**src/rtl/switch_out_queue.sv**
```systemverilog
// ============================================================================
//  Module      : switch_out_queue
//  Description : Per-port store-and-forward egress queue. Buffers fabric
//                bytes and presents complete packets on a ready/read port.
//  Revision    : 1.0  initial release
// ============================================================================
`default_nettype none

module switch_out_queue #(
    parameter int DEPTH = 64,
    parameter int AW    = $clog2(DEPTH)
) (
    input  logic          clk,
    input  logic          reset,
    input  logic          in_valid,
    input  logic [7:0]    in_data,
    input  logic          in_last,
    output logic          in_ready,
    output logic [7:0]    port_out,
    output logic          port_ready,
    input  logic          port_read,
    output logic [AW:0]   pkt_count,
    output logic          err_oversize
);

    typedef enum logic [0:0] {
        IN_ACCEPT  = 1'b0,
        IN_DISCARD = 1'b1
    } in_state_t;

    typedef enum logic [1:0] {
        RD_IDLE = 2'd0,
        RD_SEND = 2'd1,
        RD_GAP  = 2'd2
    } rd_state_t;

    localparam logic [AW:0] c_ONE = {{AW{1'b0}}, 1'b1};

    // Each entry is {last, data}
    logic [8:0]  r_mem [DEPTH];

    logic [AW:0] r_wr_ptr;
    logic [AW:0] r_rd_ptr;
    logic [AW:0] r_wr_start;
    logic [AW:0] r_pkt_count;
    logic        r_mid;
    logic        r_pkt_avail;
    logic        r_err;

    in_state_t   r_in_state;
    in_state_t   w_in_next;
    rd_state_t   r_rd_state;
    rd_state_t   w_rd_next;

    logic        w_full;
    logic        w_in_ready;
    logic        w_accept;
    logic        w_store;
    logic        w_drop_start;
    logic [8:0]  w_head;
    logic        w_pop;
    logic        w_pop_last;
    logic        w_pkt_inc;

    assign w_full       = (r_wr_ptr[AW-1:0] == r_rd_ptr[AW-1:0]) &&
                          (r_wr_ptr[AW] != r_rd_ptr[AW]);
    assign w_in_ready   = (r_in_state == IN_DISCARD) || !w_full;
    assign w_accept     = in_valid && w_in_ready;
    assign w_store      = w_accept && (r_in_state == IN_ACCEPT);
    // A full queue with no complete packet means the partial packet alone
    // fills every slot and can never be forwarded.
    assign w_drop_start = (r_in_state == IN_ACCEPT) && w_full &&
                          (r_pkt_count == '0) && r_mid;
    assign w_head       = r_mem[r_rd_ptr[AW-1:0]];
    assign w_pop        = (r_rd_state == RD_SEND) && port_read;
    assign w_pop_last   = w_pop && w_head[8];
    assign w_pkt_inc    = w_store && in_last;

    always_comb begin
        w_in_next = r_in_state;
        case (r_in_state)
            IN_ACCEPT:  if (w_drop_start) w_in_next = IN_DISCARD;
            IN_DISCARD: if (w_accept && in_last) w_in_next = IN_ACCEPT;
            default:    w_in_next = IN_ACCEPT;
        endcase
    end

    always_comb begin
        w_rd_next = r_rd_state;
        case (r_rd_state)
            RD_IDLE: if (r_pkt_avail) w_rd_next = RD_SEND;
            RD_SEND: if (w_pop_last) w_rd_next = RD_GAP;
            RD_GAP:  w_rd_next = RD_IDLE;
            default: w_rd_next = RD_IDLE;
        endcase
    end

    always_ff @(posedge clk) begin
        if (reset) begin
            r_in_state  <= IN_ACCEPT;
            r_rd_state  <= RD_IDLE;
            r_wr_ptr    <= '0;
            r_rd_ptr    <= '0;
            r_wr_start  <= '0;
            r_pkt_count <= '0;
            r_mid       <= 1'b0;
            r_pkt_avail <= 1'b0;
            r_err       <= 1'b0;
        end else begin
            r_in_state <= w_in_next;
            r_rd_state <= w_rd_next;
            r_err      <= w_drop_start;

            if (w_drop_start) begin
                r_wr_ptr <= r_wr_start;
                r_mid    <= 1'b0;
            end else if (w_store) begin
                r_wr_ptr <= r_wr_ptr + c_ONE;
                r_mid    <= !in_last;
            end

            if (w_store && !r_mid) begin
                r_wr_start <= r_wr_ptr;
            end

            if (w_pop) begin
                r_rd_ptr <= r_rd_ptr + c_ONE;
            end

            case ({w_pkt_inc, w_pop_last})
                2'b10:   r_pkt_count <= r_pkt_count + c_ONE;
                2'b01:   r_pkt_count <= r_pkt_count - c_ONE;
                default: r_pkt_count <= r_pkt_count;
            endcase

            // One extra stage so a packet is offered two edges after its last byte
            r_pkt_avail <= (r_pkt_count != '0);
        end
    end

    always_ff @(posedge clk) begin
        if (w_store) begin
            r_mem[r_wr_ptr[AW-1:0]] <= {in_last, in_data};
        end
    end

    assign in_ready     = w_in_ready;
    assign port_ready   = (r_rd_state == RD_SEND);
    assign port_out     = (r_rd_state == RD_SEND) ? w_head[7:0] : 8'h00;
    assign pkt_count    = r_pkt_count;
    assign err_oversize = r_err;

endmodule

`default_nettype wire

```
**config.mk**
```make
export PLATFORM = asap7
export DESIGN_NAME = switch_out_queue
export DESIGN_NICKNAME = d
export VERILOG_FILES = /design/src/rtl/switch_out_queue.sv
export SDC_FILE = /design/constraint.sdc
export NUM_CORES = 1
export LEC_CHECK = 0
export BUFFER_PORTS_ARGS = -buffer_cell BUFx2_ASAP7_75t_R
export CAP_MARGIN = 15
export CORE_ASPECT_RATIO = 0.8
export CORE_MARGIN = 1
export CORE_UTILIZATION = 55
export CORNER = WC
export DETAILED_ROUTE_END_ITERATION = 16
export PLACE_DENSITY = 0.74
export SETUP_SLACK_MARGIN = 5.0
export SLEW_MARGIN = 20
export SYNTH_ARGS = -nofsm -noshare
export SYNTH_HDL_FRONTEND = slang
export SYNTH_SLANG_ARGS = --single-unit
```
**constraint.sdc**
```tcl
# times in ps, capacitances in fF
create_clock -name clk -period 1670 [get_ports clk]
set_input_delay 250.5 -clock clk [delete_from_list [all_inputs] [get_ports clk]]
set_output_delay 250.5 -clock clk [all_outputs]
set_load 0.5 [all_outputs]
```
# Word level (Yosys, flattened, before mapping)
# Memory sizes are Yosys's and may differ from the RTL's. A register that Yosys moved wholly into a read port is not among the register bits.
# Index checks and enable logic that the tools add are counted.
[totals]
register_bits = 34
latch_bits = 0
mem_bits_rw = 576
mem_bits_ro = 0
in_bits = 13
out_inout_bits = 18
wordCells = 58
n_memories = 1
[classes]
n_addsub = 4
multipliers = 0
div = 0
n_lt_le_gt_ge = 0
eq_ne = 7
n_shift = 0
n_mux = 14
bitwise_logic = 1
n_reduce_logical = 22
[mem_list]
columns = ["name", "words", "width", "rd", "rd_ports_with_merged_regs", "write_ports", "line", "rtl"]
rows = [
  ["r_mem", 64, 9, 1, 1, 1, "40", "logic [8:0] r_mem [DEPTH];"],
]
[ops]
columns = ["operator", "count"]
rows = [
  ["$add A7 B1 Y7 const B", 3],
  ["$mux W7", 2],
  ["$pmux W7 S2", 1],
  ["$mux W6", 2],
  ["$logic_and A1 B1 Y1", 11],
  ["$mux W8", 1],
  ["$logic_not A7 Y1", 1],
  ["$reduce_bool A7 Y1", 1],
  ["$sub A7 B1 Y7 const B", 1],
  ["$eq A6 B6 Y1", 1],
  ["$eq A2 B1 Y1 const B", 2],
  ["$mux W1", 4],
  ["$mux W2", 2],
  ["$pmux W2 S2", 1],
  ["$reduce_bool A2 Y1", 2],
  ["$logic_not A1 Y1", 3],
  ["$eq A2 B2 Y1 const B", 1],
  ["$logic_not A2 Y1", 1],
  ["$ne A2 B1 Y1 const B", 1],
  ["$ne A2 B2 Y1 const B", 1],
  ["$pmux W1 S2", 1],
  ["$reduce_and A2 Y1", 1],
  ["$reduce_or A2 Y1", 1],
  ["$logic_or A1 B1 Y1", 1],
  ["2 further kinds", 2],
]

# Depth between registers and ports, before layout
# Gate-level depths: netlist of run 1.
[logic_depth]
ltp_word = 9
depth_mapped = 18
mapped_depth_nobuf = 14

# Worst setup path before layout of run 1
# Ideal clock, no wire load.
[synth_timing]
kind = "register to output"
from = "register with a tool-made name"
to = "output port port_out[0]"
arrival_time_ps = 551.1
required_time_ps = 1419.5
slack_ps = 868.4
stages_incl_launch_ff = 13
n_path_buf = 6
cell_sequence = "DFFHQNx1 BUFx6f BUFx6f BUFx4f BUFx4f BUFx3 BUFx4f OA211x2 OR3x1 OA211x2 OR3x1 AND3x1 OA21x2"
[synth_lines]
columns = ["item", "line", "rtl"]
rows = [
  ["end, declared", "19", "output logic [7:0] port_out,"],
]

==> impl_metrics.csv, run 1 <==
group,metric,value,unit
cts,cts.sinks,616,
logic_synthesis,synth_compound_area_share,24.42,%
detailed_routing,wl_per_cell,2.674,um
logic_synthesis,yosysTopAreaCell,"DFFHQNx1",
detailed_routing,ant_nets,0,
cts,clock_latency,135,ps
detailed_routing,drt_wl_total,9.531,mm
critical_path,path_buf_inv,3,
critical_path,cp_max_fo,79,
critical_path,required,1420,ps
timing,fmax,814.6,MHz
timing,hold-worst-slack,77.19,ps
cts,cts_setup_buffers,0,
final_layout,antenna_cells,0,
logic_synthesis,syn_nets,3471,
final_layout,drive_above_1_share,24.87,%
final_layout,finalNetCount,3322,
critical_path,critPathLaunchType,"flop",
detailed_routing,m2_length,3.737,mm
final_layout,regArea,179.7,um^2
floorplan,row_count,92,
logic_synthesis,synth_comb_area_leader,"compound AO/OA/AOI/OAI gates",
cts,cts_resized,0,
floorplan,dieArea,900.4,um^2
logic_synthesis,synthCells,3457,
timing,worstMarginPinSlew,261.1,ps
grt,overflow,0,
timing,fin_skew,13.50,ps
worst_hold_path,min_to,"r_rd_state[0]$_SDFFE_PP0P_",
logic_synthesis,synthTopCellsByArea,"DFFHQNx1 42%, AO21x1 10%, NAND2x1 8.5%",
logic_synthesis,ys_top_cells_by_count,"616 x DFFHQNx1, 503 x AO21x1, 419 x NAND2x1, 383 x NOR2x1, 285 x INVx1",
timing,hold_viol_final,0,
grt,grt_first_pass_wirelength,14.35,mm
timing,rsz0062_at_grt,"no",
cts,cts-root-buf,"BUFx8",
power_and_ir_drop,p_leak,5.983,uW
worst_hold_path,min_path_type,"flop to flop",
timing,period_share,73.51,%
power_and_ir_drop,p_seq_share,50.3,%
worst_hold_path,min_path_cells,1,
placement,dpl.cell_count,3485,
logic_synthesis,synthArstFlopShare,0,%
cts,cts.path.max_buffers,3,
logic_synthesis,synth_area,431.1,um^2
critical_path,r2r_slack,592,ps
final_layout,fin_cells,3564,
critical_path,worstPathArrival,977,ps
floorplan,fp.dieW,33.30,um
logic_synthesis,ys_seq_elements,616,
detailed_routing,first_pass_iters,6,
detailed_routing,drt_iter0_markers,720,
cts,ctsHoldBuffers,0,
floorplan,core_area,776.6,um^2
worst_hold_path,hp-start,"r_rd_state[1]$_SDFFE_PP0P_",
detailed_routing,drcViolationCount,0,
run_status,run_status,"finished, final reports clean",
critical_path,reg2reg_depth,15,
power_and_ir_drop,switching_share,23.17,%
logic_synthesis,synth.most_common_cell,"DFFHQNx1",
logic_synthesis,yosys.area_share.simple,24.34,%
power_and_ir_drop,vdd_drop_max,891.3,uV
cts,htreeDepth,2,
run,maxCapViolCount,0,
logic_synthesis,ys_warn_count,1,
timing,slew-limit-headroom,18.40,%
placement,gp_congestion,0.5863,
final_layout,syn_to_final_growth,2.466,%
logic_synthesis,syn-mean-instance-area,0.1247,um^2
timing,period_minus_slack,1228,ps
grt,grt_max_degree,86,
cts,cts_inserted_buffers,34,
critical_path,critPathMaxStageDelay,172,ps
detailed_routing,vias,29820,
floorplan,fp.dieH,27.04,um
placement,dp_hpwl,6.076,mm
grt,grt_pass1_vias,26070,
detailed_routing,route.m3.wl,4.383,mm
power_and_ir_drop,power_frac_comb,14.1,%
logic_synthesis,ys_seq_area_share,41.67,%
logic_synthesis,synthFlopType,"DFFHQNx1",
cts,path_clk_slew,26,ps
timing,final.setup.tns,0,ps
final_layout,fillCellCount,3844,
grt,grtUsageTotal,12.41,%
detailed_routing,viasPerCell,8.366,
floorplan,start_util,55.50,%
power_and_ir_drop,p_clk_share,35.6,%
critical_path,crit_chain,"BUFx6f, BUFx3, NAND2x1, OA211x2, OR3x1, AND3x1, OR3x1, AND3x1, OA21x2, BUFx2",
timing,slew_viol_final,0,
critical_path,crit_type,"flop to output port",
timing,setup_viol,0,
critical_path,crit_family,"buffers and inverters",
final_layout,multi_input_area,213.0,um^2
floorplan,io_pins,31,
logic_synthesis,synth_top_area_share,41.67,%
placement,io_buffers,30,
power_and_ir_drop,internal-power,565.6,uW
power_and_ir_drop,powerDensity,1684,mW/mm^2
cts,cts_tree,"built",
critical_path,crit_path_end_kind,"output port",
power_and_ir_drop,p_switching,172.3,uW
logic_synthesis,synth_xor_area_share,0.5953,%
critical_path,crit_slowest_cell,"DFFHQNx3",
critical_path,regToRegEndpoint,"pkt_count[6]$_SDFFE_PP0P_",
logic_synthesis,synth_cell_type_count,43,
logic_synthesis,synth_fa_ha_area_share,0.04735,%
detailed_routing,dr_wl_m4,1.262,mm
power by group through the flow:
stage | combinational [uW] | clock [uW] | sequential, uW
finish | 105 | 265 | 374
global route | 110 | 275 | 374
CTS | 104 | 265 | 374
detailed placement | 103 | 0 | 386
global placement | 102 | 0 | 385
floorplan | 92.3 | 0 | 384
sequential cells by signal (all words and copies together) (netlist names), named ones only:
| name | cells |
|---|---|
| r_rd_state | 2 |
| pkt_count | 7 |
| r_mem | 576 |
| r_pkt_avail | 1 |
| r_wr_start | 7 |
| r_rd_ptr | 7 |
| r_in_state | 1 |
| err_oversize | 1 |
| r_wr_ptr | 7 |
| r_mid | 1 |
final cells by class:
cell class | instances | area share [%]
clock buffer | 55 | 3.311
clock inverter | 6 | 0.1221
inverter | 288 | 2.885
multi-input combinational | 2239 | 48.22
sequential | 616 | 40.69
tap | 231 | 1.525
timing repair buffer | 129 | 3.251
per-layer routing:
metal / global-route usage, % / part of all wire [%] / up-vias
M1: - / - / 11150
M2: 31.89 / 39 / 16410
M3: 23.85 / 46 / 2130
M4: 3.288 / 13 / 122
M5: 1.614 / 1.5 / 2
M6: 0 / 0.031 / 0
M7: 0 / 0 / -
worst max path at each step:
stage	end	slack (ps)	cells after the start
2_1_floorplan	port_out[0]	868	12
3_3_place_gp	pkt_count[6]$_SDFFE_PP0P_	639	15
3_5_place_dp	pkt_count[6]$_SDFFE_PP0P_	619	15
4_1_cts	port_out[5]	483	11
5_1_grt	port_out[4]	426	10
6_report	port_out[4]	442	10
logic make-up (layout without fill, tap and decap cells):
logic type               after synthesis  count (layout)
AND/OR/NAND/NOR                     1168            1168
buffers and inverters                602             478
XOR/XNOR                              16              16
AO/OA/AOI/OAI                       1054            1054
flip-flops                           616             616
adder cells (fa/ha/maj)                1               1
cell usage in the layout (no fill, tap or decap), types with 3 or more instances in the layout:
master | synthesis | routed
INVx2 | 2 | 3
OR3x1 | 155 | 155
NAND2x1 | 419 | 419
INVx3 | 1 | 5
BUFx4f | 9 | 34
AO21x1 | 503 | 503
AND4x1 | 14 | 14
DFFHQNx3 | 0 | 3
NOR2x1 | 383 | 383
BUFx5 | 0 | 4
BUFx10 | 0 | 12
DFFHQNx1 | 616 | 612
AOI21x1 | 6 | 6
OR2x2 | 12 | 12
BUFx8 | 0 | 5
BUFx2 | 219 | 50
OA211x2 | 273 | 273
OR4x1 | 9 | 9
INVx1 | 285 | 282
NAND2x2 | 25 | 25
XOR2x2 | 9 | 9
OAI21x1 | 19 | 19
OA21x2 | 236 | 236
NOR2x2 | 11 | 11
BUFx16f | 0 | 36
AND2x2 | 44 | 44
AO21x2 | 3 | 3
OR5x1 | 3 | 3
AND3x1 | 87 | 87
XNOR2x2 | 7 | 7
BUFx6f | 16 | 21
BUFx3 | 68 | 18
stage by stage:
stage	setup WS (ps)	util (%)	power (uW)	cell area (um^2)
after floorplan	868.4	-	476.2	431.1
after CTS	482.7	56.41	742.8	438.1
after detailed placement	618.5	54.46	488.8	423.0
after global placement	639.3	53.82	487.7	418.0
after global routing	426.5	56.87	759.2	441.7
final	442.4	56.87	744.0	441.7
Note: power is estimated with default switching activity, not from simulation.
==> run 2, diff against run 1 <==
--- a/config.mk
+++ b/config.mk
@@ -12,7 +12,7 @@
 export CORE_UTILIZATION = 55
 export CORNER = WC
 export DETAILED_ROUTE_END_ITERATION = 16
-export PLACE_DENSITY = 0.74
+export PLACE_DENSITY = 0.77
 export SETUP_SLACK_MARGIN = 5.0
 export SLEW_MARGIN = 20
 export SYNTH_ARGS = -nofsm -noshare
==> constraint.sdc (replaced) <==
# times in ps, capacitances in fF
create_clock -name clk -period 995 [get_ports clk]
set_input_delay 149.25 -clock clk [delete_from_list [all_inputs] [get_ports clk]]
set_output_delay 149.25 -clock clk [all_outputs]
set_load 0.5 [all_outputs]
==> run 2 against run 1 <==
Effect of this change:
- clock power grew 69%
- non-clock buffer count grew 3
- critical path depth grew 1
- worst setup slack lost 430 ps
- final area is essentially flat
- combinational power grew 67%
- sequential share of layout area is essentially flat
==> impl_metrics.csv, run 2 (synthesis results as in run 1) <==
group,metric,value,unit
placement,gp_congestion,0.6031,
cts,cts_setup_buffers,0,
final_layout,largest_reg_flops,576,
timing,slew-limit-headroom,20.16,%
timing,setup_viol,0,
detailed_routing,wl_per_cell,2.636,um
run_status,run_status,"finished, final reports clean",
final_layout,syn_to_final_growth,2.456,%
timing,hold_viol_final,0,
timing,rsz0062_at_grt,"yes",
placement,dp_hpwl,6.116,mm
floorplan,io_pins,31,
detailed_routing,ant_nets,0,
cts,clock_latency,134,ps
final_layout,fillCellCount,3712,
floorplan,fp.dieW,33.30,um
timing,layout_setup_ws,15.74,ps
worst_hold_path,min_to,"pkt_count[6]$_SDFFE_PP0P_",
final_layout,regArea,179.7,um^2
final_layout,final_common_cell,"DFFHQNx1",
final_layout,finalNetCount,3325,
critical_path,crit_slowest_cell,"DFFHQNx3",
grt,grt_pass1_vias,25930,
grt,grt_first_pass_wirelength,14.19,mm
detailed_routing,viasPerCell,8.334,
critical_path,critPathMaxStageDelay,131,ps
critical_path,critPathLaunchType,"flop",
detailed_routing,first_pass_iters,4,
critical_path,worstPathArrival,830,ps
worst_hold_path,min_path_cells,2,
cts,cts.sinks,616,
floorplan,start_util,55.50,%
floorplan,dieArea,900.4,um^2
timing,period_minus_slack,979.3,ps
floorplan,row_count,92,
critical_path,regToRegEndpoint,"pkt_count[6]$_SDFFE_PP0P_",
cts,ctsHoldBuffers,0,
detailed_routing,drt_wl_total,9.401,mm
timing,fin_skew,13.18,ps
timing,worstMarginPinSlew,255.5,ps
floorplan,fp.dieH,27.04,um
cts,cts-root-buf,"BUFx8",
critical_path,crit_chain,"BUFx10, BUFx24, BUFx10, OA211x2, OR3x1, AO21x1, AO21x1, AND3x1, AO21x1, AND2x2, BUFx2",
final_layout,drive_above_1_share,24.97,%
worst_hold_path,min_path_type,"input port to flop",
run,maxCapViolCount,0,
grt,grt_max_degree,92,
detailed_routing,drt_iter0_markers,896,
cts,cts_tree,"built",
grt,overflow,0,
worst_hold_path,hp-start,"reset",
cts,cts_inserted_buffers,34,
timing,slew_viol_final,0,
grt,grtUsageTotal,12.20,%
critical_path,crit_top_cell,"AO21x1",
critical_path,reg2reg_depth,15,
power_and_ir_drop,powerDensity,2827,mW/mm^2
critical_path,crit_path_end_kind,"output port",
cts,htreeDepth,2,
cts,cts.path.max_buffers,3,
critical_path,r2r_slack,87,ps
final_layout,multi_input_area,213.0,um^2
timing,period_share,98.42,%
detailed_routing,vias,29730,
final_layout,finalCoreUtilization,56.87,%
critical_path,crit_type,"flop to output port",
cts,path_clk_slew,25,ps
critical_path,path_buf_inv,4,
power_and_ir_drop,p_leak,5.971,uW
placement,pre_cts_ws,102.5,ps
power_and_ir_drop,vdd_drop_max,1655,uV
final_layout,layout_common_cells,"612 x DFFHQNx1, 503 x AO21x1, 419 x NAND2x1",
timing,fmax,1021,MHz
detailed_routing,drcViolationCount,0,
critical_path,required,846,ps
placement,io_buffers,30,
timing,final.setup.tns,0,ps
final_layout,antenna_cells,0,
critical_path,cp_max_fo,61,
floorplan,core_area,776.6,um^2
critical_path,crit_family,"buffers and inverters",
==> run 2: worst register-to-register path, stage by stage, from the launching register on <==
cell and delay, ps:
DFFHQNx3 115, BUFx6f 75, OR2x2 98, OAI21x1 17
AO222x2 70, OR4x1 66, AND4x2 43, AO22x2 62
NAND2x1 36, INVx2 27, FAx1 81, AND2x2 62
AND3x1 38, AND4x1 55, OAI21x1 20, AOI21x1 20
==> run 2: cell type report <==
type,count,area share [%]
clock buffer,57,3.390
sequential,616,40.69
tap,231,1.525
inverter,288,2.889
clock inverter,4,0.07923
timing repair buffer,132,3.202
multi-input combinational,2239,48.22
==> run 2: metrics by stage <==
stage | hold WS, ps | total power, uW | instance area, um^2 | cells
after floorplan | 74.05 | 795.2 | 431.1 | 3457
after global placement | 76.65 | 814.0 | 418.8 | 3455
after detailed placement | 76.44 | 816.7 | 421.6 | 3477
after CTS | 52.76 | 1246 | 437.0 | 3538
after global routing | 50.96 | 1273 | 441.7 | 3567
final | 57.55 | 1249 | 441.7 | 3567
==> run 2: layer usage <==
metal / up-vias / wire (um) / track usage, %
M1: 11160 / - / -
M2: 16300 / 3631 / 31.17
M3: 2128 / 4319 / 23.42
M4: 138 / 1269 / 3.148
M5: 8 / 172 / 1.907
M6: 0 / 8 / 0
M7: - / 0 / 0
==> run 2: repair_timing <==
item,in CTS,in global routing
gates resized for setup,3,12
hold endpoints to repair,0,0
endpoints found under the setup margin,2,8
==> run 2: power breakdown <==
group          leakage (uW)  switching, uW  internal [uW]
sequential             1.97           12.9            611
clock                 0.325            200            247
combinational          3.67           76.4           94.9
total                  5.97            289            954
==> run 2: worst max path at each step <==
stage | startpoint | end | cells past startpoint
2_1_floorplan | flop | pkt_count[6]$_SDFFE_PP0P_ | 16
3_3_place_gp | flop | pkt_count[6]$_SDFFE_PP0P_ | 15
3_5_place_dp | flop | pkt_count[6]$_SDFFE_PP0P_ | 15
4_1_cts | flop | port_out[0] | 11
5_1_grt | flop | port_out[5] | 11
6_report | flop | port_out[5] | 11
==> run 3, diff against run 2 <==
--- a/config.mk
+++ b/config.mk
@@ -12,7 +12,8 @@
 export CORE_UTILIZATION = 55
 export CORNER = WC
 export DETAILED_ROUTE_END_ITERATION = 16
-export PLACE_DENSITY = 0.77
+export PLACE_DENSITY = 0.74
+export RECOVER_POWER = 100
 export SETUP_SLACK_MARGIN = 5.0
 export SLEW_MARGIN = 20
 export SYNTH_ARGS = -nofsm -noshare
==> constraint.sdc (replaced) <==
# times in ps, capacitances in fF
create_clock -name clk -period 978 [get_ports clk]
set_input_delay 146.7 -clock clk [delete_from_list [all_inputs] [get_ports clk]]
set_output_delay 146.7 -clock clk [all_outputs]
set_load 0.5 [all_outputs]
==> run 3 against run 2 <==
Effect of this change:
- the flow now finishes with violations (slew limit)
- combinational power hardly changed
- core utilization is 0.80 points lower
- largest cell class unchanged
- total power is 0.43% lower
- clock-buffer cell count is 3 lower
- cell count is 0.17% lower
- sequential cell count stayed put
- critical endpoint is now port_out[6]
==> impl_metrics.csv, run 3 (synthesis results as in run 1) <==
group,metric,value,unit
power_and_ir_drop,powerDensity,2855,mW/mm^2
placement,pre_cts_ws,102.8,ps
cts,htreeDepth,2,
cts,cts.path.max_buffers,3,
detailed_routing,drt_iter0_markers,710,
cts,cts_tree,"built",
power_and_ir_drop,switching_share,23.28,%
critical_path,cp_max_fo,84,
placement,place_area,422.4,um^2
final_layout,drive_above_1_share,23.63,%
placement,io_buffers,30,
detailed_routing,vias,29830,
cts,cts-root-buf,"BUFx8",
floorplan,fp.dieH,27.04,um
placement,gp_congestion,0.5899,
final_layout,antenna_cells,0,
floorplan,io_pins,31,
power_and_ir_drop,vdd_drop_max,1743,uV
timing,fmax,1047,MHz
power_and_ir_drop,p_switching,289.4,uW
floorplan,core_area,776.6,um^2
critical_path,crit_path_end_kind,"output port",
timing,hold-worst-slack,50.18,ps
cts,cts_inserted_buffers,35,
timing,layout_setup_ws,23.24,ps
timing,rsz0062_at_grt,"no",
timing,period_minus_slack,954.8,ps
cts,ctsHoldBuffers,0,
grt,grt_first_pass_wirelength,14.39,mm
timing,setup_viol,0,
timing,hold_viol_final,0,
power_and_ir_drop,p_leak,5.777,uW
run_status,run_status,"complete, but fails checks",
final_layout,final_common_cell,"DFFHQNx1",
run_status,violations,"slew limit",
power_and_ir_drop,p_clk_share,34.7,%
final_layout,largest_reg_flops,576,
detailed_routing,first_pass_iters,4,
power_and_ir_drop,internal-power,948.0,uW
timing,slew_viol_final,40,
detailed_routing,dr_wl_m4,1.237,mm
timing,period_share,97.62,%
grt,grt_max_degree,88,
placement,dp_hpwl,6.194,mm
run,maxCapViolCount,0,
final_layout,finalCoreUtilization,56.07,%
detailed_routing,m2_length,3.775,mm
critical_path,reg2reg_depth,15,
timing,worstMarginPinSlew,358.8,ps
critical_path,required,831,ps
critical_path,worstPathArrival,808,ps
detailed_routing,route.m3.wl,4.437,mm
worst_hold_path,min_path_type,"input port to flop",
final_layout,layout_common_cells,"612 x DFFHQNx1, 503 x AO21x1, 444 x NAND2x1",
critical_path,critPathLaunchType,"flop",
critical_path,crit_type,"flop to output port",
floorplan,row_count,92,
cts,clock_latency,137,ps
timing,slew-limit-headroom,-12.14,%
detailed_routing,drt_wl_total,9.595,mm
grt,overflow,0,
final_layout,final_area,435.4,um^2
grt,grt_pass1_vias,25940,
detailed_routing,viasPerCell,8.376,
detailed_routing,ant_nets,0,
cts,path_clk_slew,26,ps
timing,fin_skew,14.40,ps
detailed_routing,drcViolationCount,0,
floorplan,start_util,55.50,%
floorplan,dieArea,900.4,um^2
final_layout,syn_to_final_growth,1.011,%
detailed_routing,wl_per_cell,2.694,um
timing,final.setup.tns,0,ps
grt,grtUsageTotal,12.42,%
final_layout,finalNetCount,3323,
cts,cts.sinks,616,
worst_hold_path,min_path_cells,2,
power_and_ir_drop,power_frac_comb,14.1,%
floorplan,fp.dieW,33.30,um
power_and_ir_drop,p_seq_share,51.3,%
## run 3: changes by cell type in the layout (fill, tap and decap cells not counted), sizes merged
cell and delta:
BUF -6
## run 3: repair_timing
item	4_1_cts	5_1_grt
gates resized for setup	3	12
endpoints found under the hold margin	0	0
endpoints found under the setup margin	2	6
cloned	0	0
setup buffers	0	0
## run 3: through the flow
step	std cells	total power, uW
final	3561	1243
after global routing	3561	1268
after CTS	3541	1243
after detailed placement	3483	830.0
after global placement	3454	828.0
after floorplan	3457	808.9
## run 3: final cells by class
cell class,count,area (um^2)
clock buffers,54,13.84
clock inverters,4,0.3208
fillers,3904,341.2
inverters,288,12.71
multi-input cells,2239,210.9
flip-flops and latches,616,179.7
well taps,231,6.736
repair buffers,129,11.20
## run 3: power by group through the flow
stage                     registers, uW  clock network [uW]  logic, uW
after global placement              656                   0        172
after CTS                           638                 432        174
after global routing                638                 449        182
final                               637                 431        175
after floorplan                     654                   0        155
after detailed placement            657                   0        173
## run 3: critical path: stages (launching register included)
cell	delay [ps]
DFFHQNx3	157
BUFx6f	84
OA211x2	110
OR3x1	46
OA211x2	61
OR3x1	64
AND3x1	37
OA21x2	38
BUFx2	30
## run 3: layer usage
layer	global-route usage (%)	up-vias	part of all wire, %
M3	24.28	2059	46
M6	0	2	0.15
M4	3.106	131	13
M7	0.1301	-	0.11
M5	1.353	7	1.2
M1	-	11150	-
M2	31.73	16480	39
## run 3: path summary, 6_finish.rpt
| path | start | endpoint | slack (ps) |
|---|---|---|---|
| worst max-delay path | flop | port_out[6] | 23 |
| worst min-delay path | reset | r_in_state$_SDFF_PP0_ | 50 |
| worst min register to register | r_mem[63][8]$_DFFE_PP_ | r_mem[63][8]$_DFFE_PP_ | 78 |
| worst max register to register | flop | pkt_count[6]$_SDFFE_PP0P_ | 46 |
